[src/rtl/pipe_arb_pkg.sv]
// Shared types and constants for the pipeline data-memory arbiter.
package pipe_arb_pkg;

   typedef enum logic {
      S_CPU  = 1'b0,
      S_LOCK = 1'b1
   } arbState_t;

   localparam int ARB_CNT_W = 8;

endpackage

[src/rtl/pipe_arb_perf.sv]
// Performance counters for the data-memory arbiter: stalled cycles and debug grants.
// Instantiated by pipe_dmem_arbiter only when DMEM_ARB_PERF_EN is defined.
module pipe_arb_perf (
   input  logic        clock,
   input  logic        reset,
   input  logic        stall_i,
   input  logic        gnt_i,
   output logic [31:0] stall_cnt_o,
   output logic [31:0] dbg_cnt_o
);

   logic [31:0] stallCnt_q;
   logic [31:0] dbgCnt_q;

   // Both counters wrap naturally at 2^32.
   always_ff @(posedge clock) begin
      if (reset) begin
         stallCnt_q <= '0;
         dbgCnt_q   <= '0;
      end else begin
         if (stall_i) stallCnt_q <= stallCnt_q + 32'd1;
         if (gnt_i)   dbgCnt_q   <= dbgCnt_q + 32'd1;
      end
   end

   assign stall_cnt_o = stallCnt_q;
   assign dbg_cnt_o   = dbgCnt_q;

endmodule

[src/rtl/pipe_dmem_arbiter.sv]
// Arbitrates the synchronous data RAM between the MEM stage and a debug/loader port.
// Define DMEM_ARB_PERF_EN to build the stall/grant performance counters.
module pipe_dmem_arbiter
   import pipe_arb_pkg::*;
#(
   parameter int WAIT_MAX = 8,
   parameter int LOCK_MAX = 4
) (
   input  logic        clock,
   input  logic        reset,
   input  logic        cpu_req,
   input  logic        cpu_we,
   input  logic [31:0] cpu_addr,
   input  logic [31:0] cpu_wdata,
   output logic [31:0] cpu_rdata,
   output logic        cpu_stall,
   input  logic        dbg_req,
   input  logic        dbg_we,
   input  logic        dbg_lock,
   input  logic [31:0] dbg_addr,
   input  logic [31:0] dbg_wdata,
   output logic        dbg_gnt,
   output logic        dbg_rvalid,
   output logic [31:0] dbg_rdata,
   output logic        ram_we,
   output logic [31:0] ram_addr,
   output logic [31:0] ram_wdata,
   input  logic [31:0] ram_rdata,
   output logic [31:0] perf_stall_cnt,
   output logic [31:0] perf_dbg_cnt
);

   localparam logic [ARB_CNT_W-1:0] WAIT_LIM = ARB_CNT_W'(WAIT_MAX);
   localparam logic [ARB_CNT_W-1:0] LOCK_LIM = ARB_CNT_W'(LOCK_MAX);

   arbState_t            state_q, state_d;
   logic [ARB_CNT_W-1:0] waitCnt_q, waitCnt_d;
   logic [ARB_CNT_W-1:0] lockCnt_q, lockCnt_d;
   logic                 dbgOwn;
   logic                 dbgRvalid_q;
   logic [31:0]          dbgRdata_q;

   always_ff @(posedge clock) begin
      if (reset) begin
         state_q   <= S_CPU;
         waitCnt_q <= '0;
         lockCnt_q <= '0;
      end else begin
         state_q   <= state_d;
         waitCnt_q <= waitCnt_d;
         lockCnt_q <= lockCnt_d;
      end
   end

   // Ownership decision; the CPU keeps the RAM unless debug has waited long enough.
   always_comb begin
      state_d   = state_q;
      waitCnt_d = waitCnt_q;
      lockCnt_d = lockCnt_q;
      dbgOwn    = 1'b0;
      unique case (state_q)
         S_CPU: begin
            if (!dbg_req) begin
               waitCnt_d = '0;
            end else if (!cpu_req) begin
               dbgOwn    = 1'b1;
               waitCnt_d = '0;
            end else if (waitCnt_q < WAIT_LIM) begin
               waitCnt_d = waitCnt_q + 1'b1;
            end else begin
               dbgOwn    = 1'b1;
               waitCnt_d = '0;
            end
            if (dbgOwn && dbg_lock) begin
               state_d   = S_LOCK;
               lockCnt_d = 8'd1;
            end
         end
         S_LOCK: begin
            if (dbg_req && dbg_lock && (lockCnt_q < LOCK_LIM)) begin
               dbgOwn    = 1'b1;
               lockCnt_d = lockCnt_q + 1'b1;
            end else begin
               state_d   = S_CPU;
               waitCnt_d = '0;
               lockCnt_d = '0;
            end
         end
         default: state_d = S_CPU;
      endcase
   end

   // Grant, stall and write enable are forced low while reset is held.
   assign dbg_gnt   = dbgOwn && !reset;
   assign cpu_stall = dbg_gnt && cpu_req;
   assign ram_we    = !reset && (dbgOwn ? dbg_we : (cpu_req && cpu_we));
   assign ram_addr  = dbgOwn ? dbg_addr  : cpu_addr;
   assign ram_wdata = dbgOwn ? dbg_wdata : cpu_wdata;
   assign cpu_rdata = ram_rdata;

   always_ff @(posedge clock) begin
      if (reset) begin
         dbgRvalid_q <= 1'b0;
         dbgRdata_q  <= '0;
      end else begin
         dbgRvalid_q <= dbg_gnt && !dbg_we;
         if (dbg_gnt && !dbg_we) dbgRdata_q <= ram_rdata;
      end
   end

   assign dbg_rvalid = dbgRvalid_q;
   assign dbg_rdata  = dbgRdata_q;

`ifdef DMEM_ARB_PERF_EN
   pipe_arb_perf uPerf (
      .clock       (clock),
      .reset       (reset),
      .stall_i     (cpu_stall),
      .gnt_i       (dbg_gnt),
      .stall_cnt_o (perf_stall_cnt),
      .dbg_cnt_o   (perf_dbg_cnt)
   );
`else
   assign perf_stall_cnt = '0;
   assign perf_dbg_cnt   = '0;
`endif

endmodule

[config.mk]
export PLATFORM = asap7
export DESIGN_NAME = pipe_dmem_arbiter
export DESIGN_NICKNAME = d
export VERILOG_FILES = /design/src/rtl/pipe_arb_pkg.sv /design/src/rtl/pipe_arb_perf.sv /design/src/rtl/pipe_dmem_arbiter.sv
export SDC_FILE = /design/constraint.sdc
export NUM_CORES = 1
export LEC_CHECK = 0
export ABC_AREA = 1
export BUFFER_PORTS_ARGS = -buffer_cell BUFx3_ASAP7_75t_R
export CORE_AREA = 1 1 13 13.2
export CORNER = TC
export CTS_BUF_LIST = BUFx16f_ASAP7_75t_R
export CTS_CLUSTER_DIAMETER = 5
export DETAILED_ROUTE_END_ITERATION = 10
export DIE_AREA = 0 0 14 14.2
export PLACE_DENSITY_LB_ADDON = 0.12
export RECOVER_POWER = 50
export SLEW_MARGIN = 15
export SYNTH_ARGS = -nofsm -noshare
export SYNTH_HDL_FRONTEND = slang
export SYNTH_SLANG_ARGS = --single-unit
[constraint.sdc]
# times in ps, capacitances in fF
create_clock -name clock -period 324 [get_ports clock]
set_clock_uncertainty 10 [all_clocks]
set_input_delay 0 -clock clock [delete_from_list [all_inputs] [get_ports clock]]
set_output_delay 0 -clock clock [all_outputs]
set_load 1 [all_outputs]
== After elaboration in Yosys (flattened, before gate mapping) ==
Index checks and enable logic that the tools add are counted.

* Reductions and logical operators: 10
* $mul: 0
* Magnitude comparators: 2
* Mux-type cells: 19
* Divide/modulo/power cells: 0
* Bitwise gates (word level): 1
* Shift operators: 0
* Add/sub/neg operators: 2
* Equality and inequality tests: 2

{| class="wikitable"
|+ Operator list
! operator !! number
|-
| $mux W32 || 2
|-
| $mux W8 || 6
|-
| $pmux W8 S2 || 2
|-
| $add A8 B1 Y8 const B || 2
|-
| $logic_and A1 B1 Y1 || 8
|-
| $lt A8 B3 Y1 const B || 1
|-
| $lt A8 B4 Y1 const B || 1
|-
| $mux W1 || 7
|-
| $ne A2 B2 Y1 const B || 2
|-
| $pmux W1 S2 || 2
|-
| $logic_not A1 Y1 || 2
|-
| $not A1 Y1 || 1
|}

* Bits in latches: 0
* Bits in writable memories: 0
* Memories kept: 0
* ROM bits: 0
* Logic and storage cells: 41
* Output and inout bits: 196
* Input port bits: 167
* Bits in registers: 50

== Longest topological paths before layout ==
Gate-level depths: netlist of run 1.

* Depth in word-level cells: 8
* Gate-level depth with buffers: 8
* Mapped depth without buffers: 7

== Worst setup path after synthesis of run 1 ==
No wires, ideal clock.

* Kind: register to register
* Start point: reg state_q
* End point: reg dbgRdata_q[25], in the netlist dbg_rdata[25]
* Clock period less this slack: 281.1 ps
* Library setup time: 20.4 ps
* Arrival: 250.8 ps
* Setup slack: 42.9 ps
* Required time: 293.6 ps
* Cell stages (with the launch flop): 8
* Path buffers: 1
* Cell sequence: DFFHQNx1 -> NOR2x2 -> NAND2x2 -> INVx3 -> OAI21x1 -> BUFx6f -> OAI21x1 -> NAND2x2

* Longest elaborated chain between the ends: 4

{| class="wikitable"
|+ Ends and longest elaborated chain
! item !! RTL line !! source
|-
| from (decl) || pipe_dmem_arbiter.sv:36 || <nowiki>arbState_t state_q, state_d;</nowiki>
|-
| from (signal assigned) || pipe_dmem_arbiter.sv:49 || <nowiki>state_q <= state_d;</nowiki>
|-
| $not A1 Y1 || n/a ||
|-
| $pmux W1 S2 * || pipe_dmem_arbiter.sv:61 || <nowiki>unique case (state_q)</nowiki>
|-
| $logic_and A1 B1 Y1 * || pipe_dmem_arbiter.sv:94 || <nowiki>assign dbg_gnt = dbgOwn && !reset;</nowiki>
|-
| $logic_and A1 B1 Y1 * || pipe_dmem_arbiter.sv:107 || <nowiki>if (dbg_gnt && !dbg_we) dbgRdata_q <= ram_rdata;</nowiki>
|-
| to (signal assigned) || pipe_dmem_arbiter.sv:107 ||
|-
| to (decl) || pipe_dmem_arbiter.sv:41 || <nowiki>logic [31:0] dbgRdata_q;</nowiki>
|}

Every way passes the cells marked *; elsewhere a longest branch is shown, timed or not.
A chain may end at the register's enable or synchronous reset.

== Worst setup path after layout of run 1 ==
* Start point: reg state_q
* End point: out ram_addr[11]

* Longest elaborated chain between the ends: 3

{| class="wikitable"
|+ Ends and longest elaborated chain
! item !! RTL line !! source
|-
| $not A1 Y1 || n/a ||
|-
| $pmux W1 S2 * || pipe_dmem_arbiter.sv:61 ||
|-
| $mux W32 * || pipe_dmem_arbiter.sv:97 || <nowiki>assign ram_addr = dbgOwn ? dbg_addr : cpu_addr;</nowiki>
|-
| to (decl) || pipe_dmem_arbiter.sv:26 || <nowiki>output logic [31:0] ram_addr,</nowiki>
|}

Marks and branches as above.

==> impl_results.md, run 1 <==
- GR Util M3: 18.6%
- Post-synth top area share: 21.4%
- Detail Route Antenna Nets: 0
- Worst hold path class: input pin to flip-flop
- Fmax: 3.10 GHz
- Slew HR: 54.4%
- Reg clk slew, reported paths: 11 ps
- Clk buf depth: 2
- Pint: 0.000387 W
- Max stage delay on crit path: 76 ps
- Sequential-to-total area share from yosys stat: 21.4%
- FF-to-FF setup slack: 29 ps
- Clock Latency Late Sink: ~40 ps
- Detailed Place HPWL: 1470 um
- Crit Path Max Fanout: 55
- Cell Area, Synth: 55.7 um2
- Final Util: about three fifths
- Layout area overhead: 50.7%
- DRT Wirelength: 1830 um
- PnR worst setup slack: about 1.1 ps
- FP Rows: 44
- First-pass GRT wire length: roughly 2700 um
- Share of cells above drive strength 1: 50.4%
- Flops & latches, synth: between 40 and 50
- FF-to-FF End: dbg_rdata[8]$_SDFFE_PP0P_
- Pwr Density: approximately 6400 nW/um2
- Max-Cap Viols: 0
- Gpl congestion: roughly 0.6
- WL/cell: 1.98 um
- Gr usage total: 10.4%
- Worst setup EP type: output port
- Clock buffer count from CTS: 5
- Diode count: 0
- Startpoint types: flip-flop
- I/O Buffers: about 300
- Critical path arrival: 313 ps
- GRT M2 Usage: 21.7%
- Sink Count: 41
- Share of total power in sequential cells: 30.4%
- Actual slew at the worst max-slew pin: 146 ps
- Worst Setup Path Type: flip-flop to output port
- NetSw: 0.000151 W
- Htree depth: 2
- Synthesized area per cell: 0.107 um2
- Area contributors post-synth: DFFHQNx1 21%, BUFx2 16%, AO21x1 11%
- Dpl ws: 34.0 ps
- Slowest cell on the critical path: DFFHQNx1
- Global route overflow: 0
- Total Power: about 0.00054 W
- Crit-path cells: NOR2x2 > NAND2x2 > BUFx5 > AND3x1 > AO21x1 > BUFx3
- Buffers and inverters on the worst path: 2
- RR Startpoint: state_q$_SDFF_PP0_
- Commonest non-fill, non-tap cells in the layout: 244 x BUFx3, 133 x BUFx2, 67 x AO21x1
- R2R depth: 7
- Switching share of power: 28.1%
- FILL cells: between 800 and 900
- M2 WL: 583 um
- Status: finished clean
- Vias/cell: 6.06
- Grt M4 use: approximately 5.8%
- Slew Limit Fails: 0
- Final min period: about 320 ps
- WHS Path Cells: 4
- Core area: 142 um2
- DR WL M4: 288 um
- Layout net count: 1001
- Die X: 14 um
- Final setup TNS: 0 ps
- LEAKAGE: 76.5 nW
- Clk network pwr share: 31.5%
- DR WL M3: 741 um
- RSZ-0062 raised after global routing: false
- Hold endpoint: waitCnt_q[2]$_SDFFE_PP0P_
- DR DRC count: 0
- Synth area leader: DFFHQNx1
- Synth Warn #: 1
- Final period utilization: 99.6%
- Largest net degree at the start of global routing: 56
- Most Crowded Layer GR: M2
- DR vias: 5589
- CTS tree: done
- Worst vdd ir: 2.54 mV
- Required @ worst endpoint: about 310 ps
- Starting Density: 39.3%
- Post-synthesis cell count: 520
- CP delay by family, top: simple AND/OR/NAND/NOR gates
- Hold Crit Start: reset
- Comb pwr share: 38.1%
- Synth unique cells: 24
- Die H: 14.2 um
- Most common cell after layout, fill and taps aside: BUFx3
- Final hold viol count: 0
- Number of global-route vias before repair: about 5400
- Drt pass-1 iters: 2
- # setup viols final: 0
- Die area: 199 um2
- Ports: ~360
- CTS root buffer: BUFx16f
- Initial drt markers: 126
-- cells by family (layout without fill, tap and decap cells) --
kind of cell | Yosys count | count (layout) | share of synthesized area [%]
simple gates | 187 | 187 | 36.7
buf+inv | 180 | 431 | 21.8
compound gates | 111 | 111 | 20.0
flops | 41 | 41 | 21.4
other cells | 1 | 64 | 0.0785
-- worst register-to-register path, stage by stage, from the launching register on --
cell,delay (ps)
DFFHQNx1,76
NOR2x2,27
NAND2x2,22
BUFx3,35
AOI21x1,20
BUFx3,48
NAND3x1,40
NAND2x2,11
-- through the flow --
stage	cells	hold slack, ps	instance area (um2)
6_report	922	0.778	84.0
5_1_grt	922	3.57	84.0
4_1_cts	922	0.0689	84.9
3_5_place_dp	847	11.1	78.2
3_3_place_gp	847	11.7	78.2
2_1_floorplan	583	-1.45	58.5
-- worst max-delay path by stage --
stage | startpoint | end | slack [ps] | cells after the start
3_3_place_gp | state_q$_SDFF_PP0_ | dbg_rdata[6]$_SDFFE_PP0P_ | 37 | 7
3_5_place_dp | state_q$_SDFF_PP0_ | dbg_rdata[6]$_SDFFE_PP0P_ | 34 | 7
2_1_floorplan | state_q$_SDFF_PP0_ | dbg_rdata[25]$_SDFFE_PP0P_ | 43 | 7
6_report | state_q$_SDFF_PP0_ | ram_addr[11] | 1 | 6
4_1_cts | state_q$_SDFF_PP0_ | ram_addr[11] | 4 | 6
5_1_grt | state_q$_SDFF_PP0_ | dbg_gnt | 0.2 | 6
-- state kept, by name (all words and copies together) (netlist names) --
| name | cells |
|---|---|
| dbg_rdata | 32 |
| state_q | 1 |
| lockCnt_q | 3 |
| dbg_rvalid | 1 |
| waitCnt_q | 4 |
-- synthesized netlist by cell type, drive strengths merged --
cell type,n
NOR2,41
AOI21,5
AND3,64
OA211,1
TIELO,1
AO21,67
AOI211,2
DFFHQN,41
OR3,5
OA21,1
BUF,135
NAND3,33
OAI22,1
AND4,1
AND2,3
INV,45
NAND2,40
OAI21,34
-- power groups by stage --
| stage | Sequential (W) | Clock, W | Combinational, W |
|---|---|---|---|
| 2_1_floorplan | 0.000166 | 0 | 0.000110 |
| 3_3_place_gp | 0.000167 | 0 | 0.000195 |
| 3_5_place_dp | 0.000167 | 0 | 0.000195 |
| 4_1_cts | 0.000163 | 0.000172 | 0.000210 |
| 5_1_grt | 0.000163 | 0.000177 | 0.000214 |
| 6_report | 0.000163 | 0.000170 | 0.000205 |
-- what timing repair did --
item	in CTS	in global routing
endpoints found under the hold margin	36	0
setup buffers	0	0
hold buffers	68	0
resized for setup	1	2
endpoints found under the setup margin	2	45
-- final cells by class --
class                   instances  area [um2]  area share [%]
clock buffers                   5        1.60            1.91
clock inverters                 2       0.146           0.174
inverters                      45        2.01            2.40
multi-input cells             298        31.6            37.6
flip-flops and latches         41        12.0            14.2
well taps                      88        2.57            3.06
tie cells                      64        2.80            3.33
repair buffers                379        31.3            37.3
-- routing by layer --
layer	part of all wire, %	vias to the layer above
M1	-	2160
M2	32	2683
M3	41	528
M4	16	218
M5	12	0
M6	0	0
M7	0	-
(Power assumes the default switching activity.)
==> inputs of run 2 (changes only) <==
--- a/config.mk
+++ b/config.mk
@@ -15,6 +15,7 @@
 export DIE_AREA = 0 0 14 14.2
 export PLACE_DENSITY_LB_ADDON = 0.12
 export RECOVER_POWER = 50
+export REMOVE_ABC_BUFFERS = 1
 export SLEW_MARGIN = 15
 export SYNTH_ARGS = -nofsm -noshare
 export SYNTH_HDL_FRONTEND = slang
==> run 2 against run 1 <==
Effect of this change: utilization up 0.21 points; wire length up 3.1%; combinational power about the same; first-iteration DRC count up 36%; final area up 0.35%; fmax up 5.2%; clock power about the same; total power up 0.18%.
==> impl_results.md, run 2 (synthesis gave the netlist of run 1 again) <==
- Htree depth: 2 (unchanged)
- Drt pass-1 iters: 6 (+4)
- # setup viols final: 0 (unchanged)
- Ports: 363 (unchanged)
- Final period utilization: 94.7% (-5.0 points)
- Crit-path cells: NAND2x1 > NAND3x1 > BUFx6f > AND3x1 > AO21x1 > BUFx3
- Pwr Density: 6390 nW/um2 (-0.16%)
- Detail Route Antenna Nets: 0 (unchanged)
- Crit Path Max Fanout: 64 (+16%)
- Core area: 142 um2 (unchanged)
- Gpl congestion: 0.637 (+3.9%)
- FF-to-FF End: dbg_rdata[20]$_SDFFE_PP0P_
- R2R depth: 8 (+1)
- Startpoint types: flip-flop
- Slew Limit Fails: 0 (unchanged)
- Max FFs per register: 32 (unchanged)
- First-pass GRT wire length: 2770 um (+3.0%)
- Max-Cap Viols: 0 (unchanged)
- Clock Latency Late Sink: 41 ps (about the same)
- CTS root buffer: BUFx16f
- LEAKAGE: 77.4 nW (+1.3%)
- M2 WL: 600 um (+2.9%)
- CTS tree: done
- Dpl ws: 44.6 ps (+10.6 ps)
- FF-to-FF setup slack: 46 ps (+17 ps)
- Final min period: 307 ps (-16.1 ps)
- Worst hold path class: input pin to flip-flop
- Worst setup EP type: output port
- RR Startpoint: lockCnt_q[2]$_SDFFE_PP0P_
- Most common cell after layout, fill and taps aside: BUFx3
- CP endpoint: ram_wdata[26]
- Sink Count: 41 (unchanged)
- Reg clk slew, reported paths: 10 ps (about the same)
- Fmax: 3.26 GHz (+5.2%)
- Share of cells above drive strength 1: 50.7% (+0.30 points)
- I/O Buffers: 298 (unchanged)
- Die H: 14.2 um (unchanged)
- PnR worst setup slack: 17.2 ps (+16.1 ps)
- Layout net count: 1002 (+0.10%)
- Largest net degree at the start of global routing: 66 (+18%)
- Setup crit start: waitCnt_q[3]$_SDFFE_PP0P_
- Actual slew at the worst max-slew pin: 217 ps (+71.2 ps)
- Top sig layer: M5
- Diode count: 0 (unchanged)
- Status: finished clean
- FP Rows: 44 (unchanged)
- Worst Setup Path Type: flip-flop to output port
- DR WL M3: 818 um (+10%)
- DRT Wirelength: 1880 um (+3.1%)
- Initial drt markers: 171 (+36%)
- DR DRC count: 0 (unchanged)
- Global route overflow: 0 (unchanged)
- Slowest cell on the critical path: DFFHQNx1
- Die area: 199 um2 (unchanged)
- Slew HR: 32.1% (-22 points)
- Vias/cell: 6.13 (+1.1%)
- WL/cell: 2.04 um (+3.0%)
- Clock buffer count from CTS: 5 (unchanged)
- Gr usage total: 10.9% (+0.50 points)
- Critical path arrival: 297 ps (-16 ps)
- FILL cells: 804 (-1.1%)
- RSZ-0062 raised after global routing: false
- Detailed Place HPWL: 1470 um (+0.28%)
- Worst vdd ir: 2.82 mV (+11%)
- Total Power: 0.000539 W (+0.18%)
- Layout area overhead: 51.2%
- DR vias: 5654 (+1.2%)
- Die X: 14 um (unchanged)
- Clk buf depth: 2 (unchanged)
- Number of global-route vias before repair: 5506 (+1.4%)
- Final hold viol count: 0 (unchanged)
- Worst hold margin: 2.35 ps (+1.57 ps)
- Max stage delay on crit path: 61 ps (-15 ps)
- Required @ worst endpoint: 314 ps (about the same)
- DR WL M4: 293 um (+1.7%)
- Starting Density: 39.3% (unchanged)
- Commonest non-fill, non-tap cells in the layout: 240 x BUFx3, 135 x BUFx2, 67 x AO21x1
[run 2: how the worst min path moves through the flow]
stage	slack [ps]	from	cells past startpoint	end
detailed placement	17	ram_rdata[4]	3	dbg_rdata[4]$_SDFFE_PP0P_
floorplan	-15	reset	1	lockCnt_q[0]$_SDFFE_PP0P_
finish	2	cpu_req	4	waitCnt_q[1]$_SDFFE_PP0P_
global placement	17	ram_rdata[4]	3	dbg_rdata[4]$_SDFFE_PP0P_
global route	6	cpu_req	4	waitCnt_q[1]$_SDFFE_PP0P_
CTS	2	cpu_req	4	waitCnt_q[1]$_SDFFE_PP0P_
[run 2: area by class of cell]
class                           instances  area, um2  share of cell area, %
Multi-Input combinational cell        298       31.6                   37.5
Tie cell                               64       2.80                   3.32
Timing Repair Buffer                  380       31.6                   37.5
Sequential cell                        41       12.0                   14.2
Clock buffer                            5       1.60                   1.90
Inverter                               45       2.01                   2.39
Clock inverter                          2      0.131                  0.156
Tap cell                               88       2.57                   3.04
[run 2: critical path, delay by kind of cell, from the launching register on]
| kind | cells | cell delay (ps) |
|---|---|---|
| flops | 1 | 61 |
| buf+inv | 2 | 61 |
| compound gates | 1 | 17 |
| simple gates | 3 | 91 |
[run 2: stage by stage]
| step | cell area [um2] | utilization [%] | std cells | TNS [ps] |
|---|---|---|---|---|
| finish | 84.3 | 59.4 | 923 | 0 |
| global route | 84.3 | 59.4 | 923 | 0 |
| CTS | 84.6 | 59.7 | 916 | 0 |
| detailed placement | 78.0 | 55.0 | 842 | 0 |
| global placement | 78.0 | 55.0 | 842 | 0 |
| floorplan | 48.3 | - | 448 | -22806 |
[run 2: routing by layer]
| layer | global-route usage, % | vias up |
|---|---|---|
| M1 | - | 2162 |
| M2 | 21.4 | 2736 |
| M3 | 21.0 | 571 |
| M4 | 6.09 | 185 |
| M5 | 5.28 | 0 |
| M6 | 0 | 0 |
| M7 | 0 | - |
[run 2: power breakdown]
group	switching, W	total [W]	internal [W]
registers	0.00000386	0.000163	0.000159
clock network	0.0000613	0.000170	0.000108
logic	0.0000870	0.000206	0.000119
[run 2: repair_timing]
item,in CTS,in global routing
endpoints found under the hold margin,34,0
hold buffers,67,0
setup buffers,0,7
gates resized for setup,0,2
setup endpoints to repair,0,44
==> inputs of run 3 (changes only) <==
--- a/config.mk
+++ b/config.mk
@@ -9,7 +9,7 @@
 export BUFFER_PORTS_ARGS = -buffer_cell BUFx3_ASAP7_75t_R
 export CORE_AREA = 1 1 13 13.2
 export CORNER = TC
-export CTS_BUF_LIST = BUFx16f_ASAP7_75t_R
+export CTS_BUF_LIST = BUFx4_ASAP7_75t_R
 export CTS_CLUSTER_DIAMETER = 5
 export DETAILED_ROUTE_END_ITERATION = 10
 export DIE_AREA = 0 0 14 14.2
==> run 3 against run 2 <==
Effect of this change: fmax decreased by 3.8%; register-to-register slack got worse by 40 ps; utilization increased by 2.5 points; die area stayed put; sequential cell count is the same; combinational power is 4% higher; highest routed layer unchanged; cell count grew 5.9%; final area is 4.3% higher; critical path depth did not move.
==> impl_results.md, run 3 (synthesis gave the netlist of run 1 again) <==
- FF-to-FF setup slack: 7 ps (-40 ps)
- Reg clk slew, reported paths: 24 ps (+14 ps)
- First-pass GRT wire length: 2860 um (+3.4%)
- Drt pass-1 iters: 4 (-2)
- Worst hold path class: input pin to flip-flop
- Gpl congestion: 0.637 (unchanged)
- Core area: 142 um2 (unchanged)
- CTS tree: done
- Clock Latency Late Sink: 57 ps (+16 ps)
- Layout area overhead: 57.6%
- Max FFs per register: 32 (unchanged)
- Starting Density: 39.3% (unchanged)
- # setup viols final: 0 (unchanged)
- Detailed Place HPWL: 1470 um (unchanged)
- CP endpoint: ram_addr[0]
- Clk buf depth: 2 (unchanged)
- Required @ worst endpoint: 314 ps (about the same)
- Ports: 363 (unchanged)
- Diode count: 0 (unchanged)
- Pwr Density: 5180 nW/um2 (-19%)
- FILL cells: 807 (+0.37%)
- Gr usage total: 11.3% (+0.37 points)
- FF-to-FF End: dbg_rdata[24]$_SDFFE_PP0P_
- Commonest non-fill, non-tap cells in the layout: 252 x BUFx3, 173 x BUFx2, 67 x AO21x1
- WL/cell: 2.02 um (-1.2%)
- Most common cell after layout, fill and taps aside: BUFx3
- DR DRC count: 0 (unchanged)
- Clock buffer count from CTS: 5 (unchanged)
- Design area: 87.9 um2 (+4.3%)
- Die H: 14.2 um (unchanged)
- FP Rows: 44 (unchanged)
- Critical path arrival: 309 ps (+12 ps)
- Final hold viol count: 0 (unchanged)
- Slew Limit Fails: 0 (unchanged)
- Crit Path Max Fanout: 64 (unchanged)
- Worst setup EP type: output port
- Final min period: 319 ps (+12.1 ps)
- Die X: 14 um (unchanged)
- Layout net count: 1056 (+5.4%)
- DRT Wirelength: 1970 um (+4.6%)
- Share of cells above drive strength 1: 53.7% (+3.0 points)
- Placed cell areas: 78.0 um2 (unchanged)
- CTS root buffer: BUFx4
- Final setup TNS: 0 ps (unchanged)
- Global route overflow: 0 (unchanged)
- Vias/cell: 5.99 (-2.1%)
- Slew HR: 31.7% (-0.44 points)
- Setup crit start: waitCnt_q[3]$_SDFFE_PP0P_
- R2R depth: 10 (+2)
- Initial drt markers: 197 (+15%)
- PnR worst setup slack: 5.13 ps (-12.1 ps)
- Htree depth: 2 (unchanged)
- LEAKAGE: 84.4 nW (+9.0%)
- Worst vdd ir: 1.89 mV (-33%)
- Final period utilization: 98.4% (+3.7 points)
- Fmax: 3.14 GHz (-3.8%)
- I/O Buffers: 298 (unchanged)
- Max-Cap Viols: 0 (unchanged)
- RR Startpoint: lockCnt_q[2]$_SDFFE_PP0P_
- DR vias: 5857 (+3.6%)
- Largest net degree at the start of global routing: 66 (unchanged)
- Die area: 199 um2 (unchanged)
- DR WL M3: 870 um (+6.4%)
- Sink Count: 41 (unchanged)
- Dpl ws: 44.6 ps (unchanged)
- RSZ-0062 raised after global routing: true
- M2 WL: 626 um (+4.3%)
- Worst Setup Path Type: flip-flop to output port
- Number of global-route vias before repair: 5773 (+4.8%)
- Startpoint types: flip-flop
- Status: finished clean
- DR WL M4: 295 um (+0.68%)
- Actual slew at the worst max-slew pin: 219 ps (+1.41 ps)
- Detail Route Antenna Nets: 0 (unchanged)
run 3: changes by cell type in the layout (fill, tap and decap cells not counted), sizes merged:
cell / before / now
BUF: 385 / 439
run 3: how the worst min path moves through the flow:
stage	start	endpoint	slack (ps)	depth (start not counted)
2_1_floorplan	reset	lockCnt_q[0]$_SDFFE_PP0P_	-15	1
3_3_place_gp	ram_rdata[4]	dbg_rdata[4]$_SDFFE_PP0P_	17	3
3_5_place_dp	ram_rdata[4]	dbg_rdata[4]$_SDFFE_PP0P_	17	3
4_1_cts	dbg_lock	state_q$_SDFF_PP0_	0.9	6
5_1_grt	ram_rdata[29]	dbg_rdata[29]$_SDFFE_PP0P_	2	6
6_report	dbg_lock	state_q$_SDFF_PP0_	2	6
run 3: per-layer routing:
| layer | global-route usage [%] | vias to the layer above | part of all wire (%) |
|---|---|---|---|
| M7 | 0 | - | 0 |
| M6 | 0 | 0 | 0 |
| M5 | 5.26 | 0 | 8.9 |
| M4 | 6.07 | 196 | 15 |
| M3 | 22.3 | 533 | 44 |
| M2 | 21.7 | 2858 | 32 |
| M1 | - | 2270 | - |
run 3: power by group:
group          internal, W  total [W]  switching, W
sequential        0.000157   0.000160    0.00000389
clock            0.0000302  0.0000797     0.0000495
combinational     0.000125   0.000215     0.0000894
run 3: repair_timing:
| item | in CTS | in global routing |
|---|---|---|
| setup buffers | 0 | 6 |
| gates resized for setup | 7 | 13 |
| pin swaps | 0 | 8 |
| hold buffers | 120 | 0 |
| cloned | 0 | 2 |
| setup endpoints to repair | 63 | 66 |
| endpoints found under the hold margin | 40 | 0 |
run 3: area by class of cell:
| class | instances | area, um2 | area share, % |
|---|---|---|---|
| inverters | 45 | 2.01 | 2.29 |
| multi-input cells | 298 | 31.6 | 36.0 |
| flip-flops and latches | 41 | 12.0 | 13.6 |
| well taps | 88 | 2.57 | 2.92 |
| tie cells | 64 | 2.80 | 3.19 |
| clock inverters | 2 | 0.131 | 0.149 |
| repair buffers | 434 | 36.3 | 41.3 |
| clock buffers | 5 | 0.510 | 0.581 |
run 3: stage by stage:
step	hold WS [ps]	std cells	util [%]	total power, W
4_1_cts	0.940	969	61.8	0.000459
5_1_grt	1.85	977	62.0	0.000472
3_3_place_gp	17.1	842	55.0	0.000362
2_1_floorplan	-15.3	448	-	0.000245
3_5_place_dp	17.4	842	55.0	0.000363
6_report	2.05	977	62.0	0.000455
run 3: critical path, cell delays in order (launching register included):
cell      delay, ps
DFFHQNx1         65
NAND2x1          23
NAND3x1          30
BUFx12           43
AND3x1           37
AO21x1           18
BUFx3            18
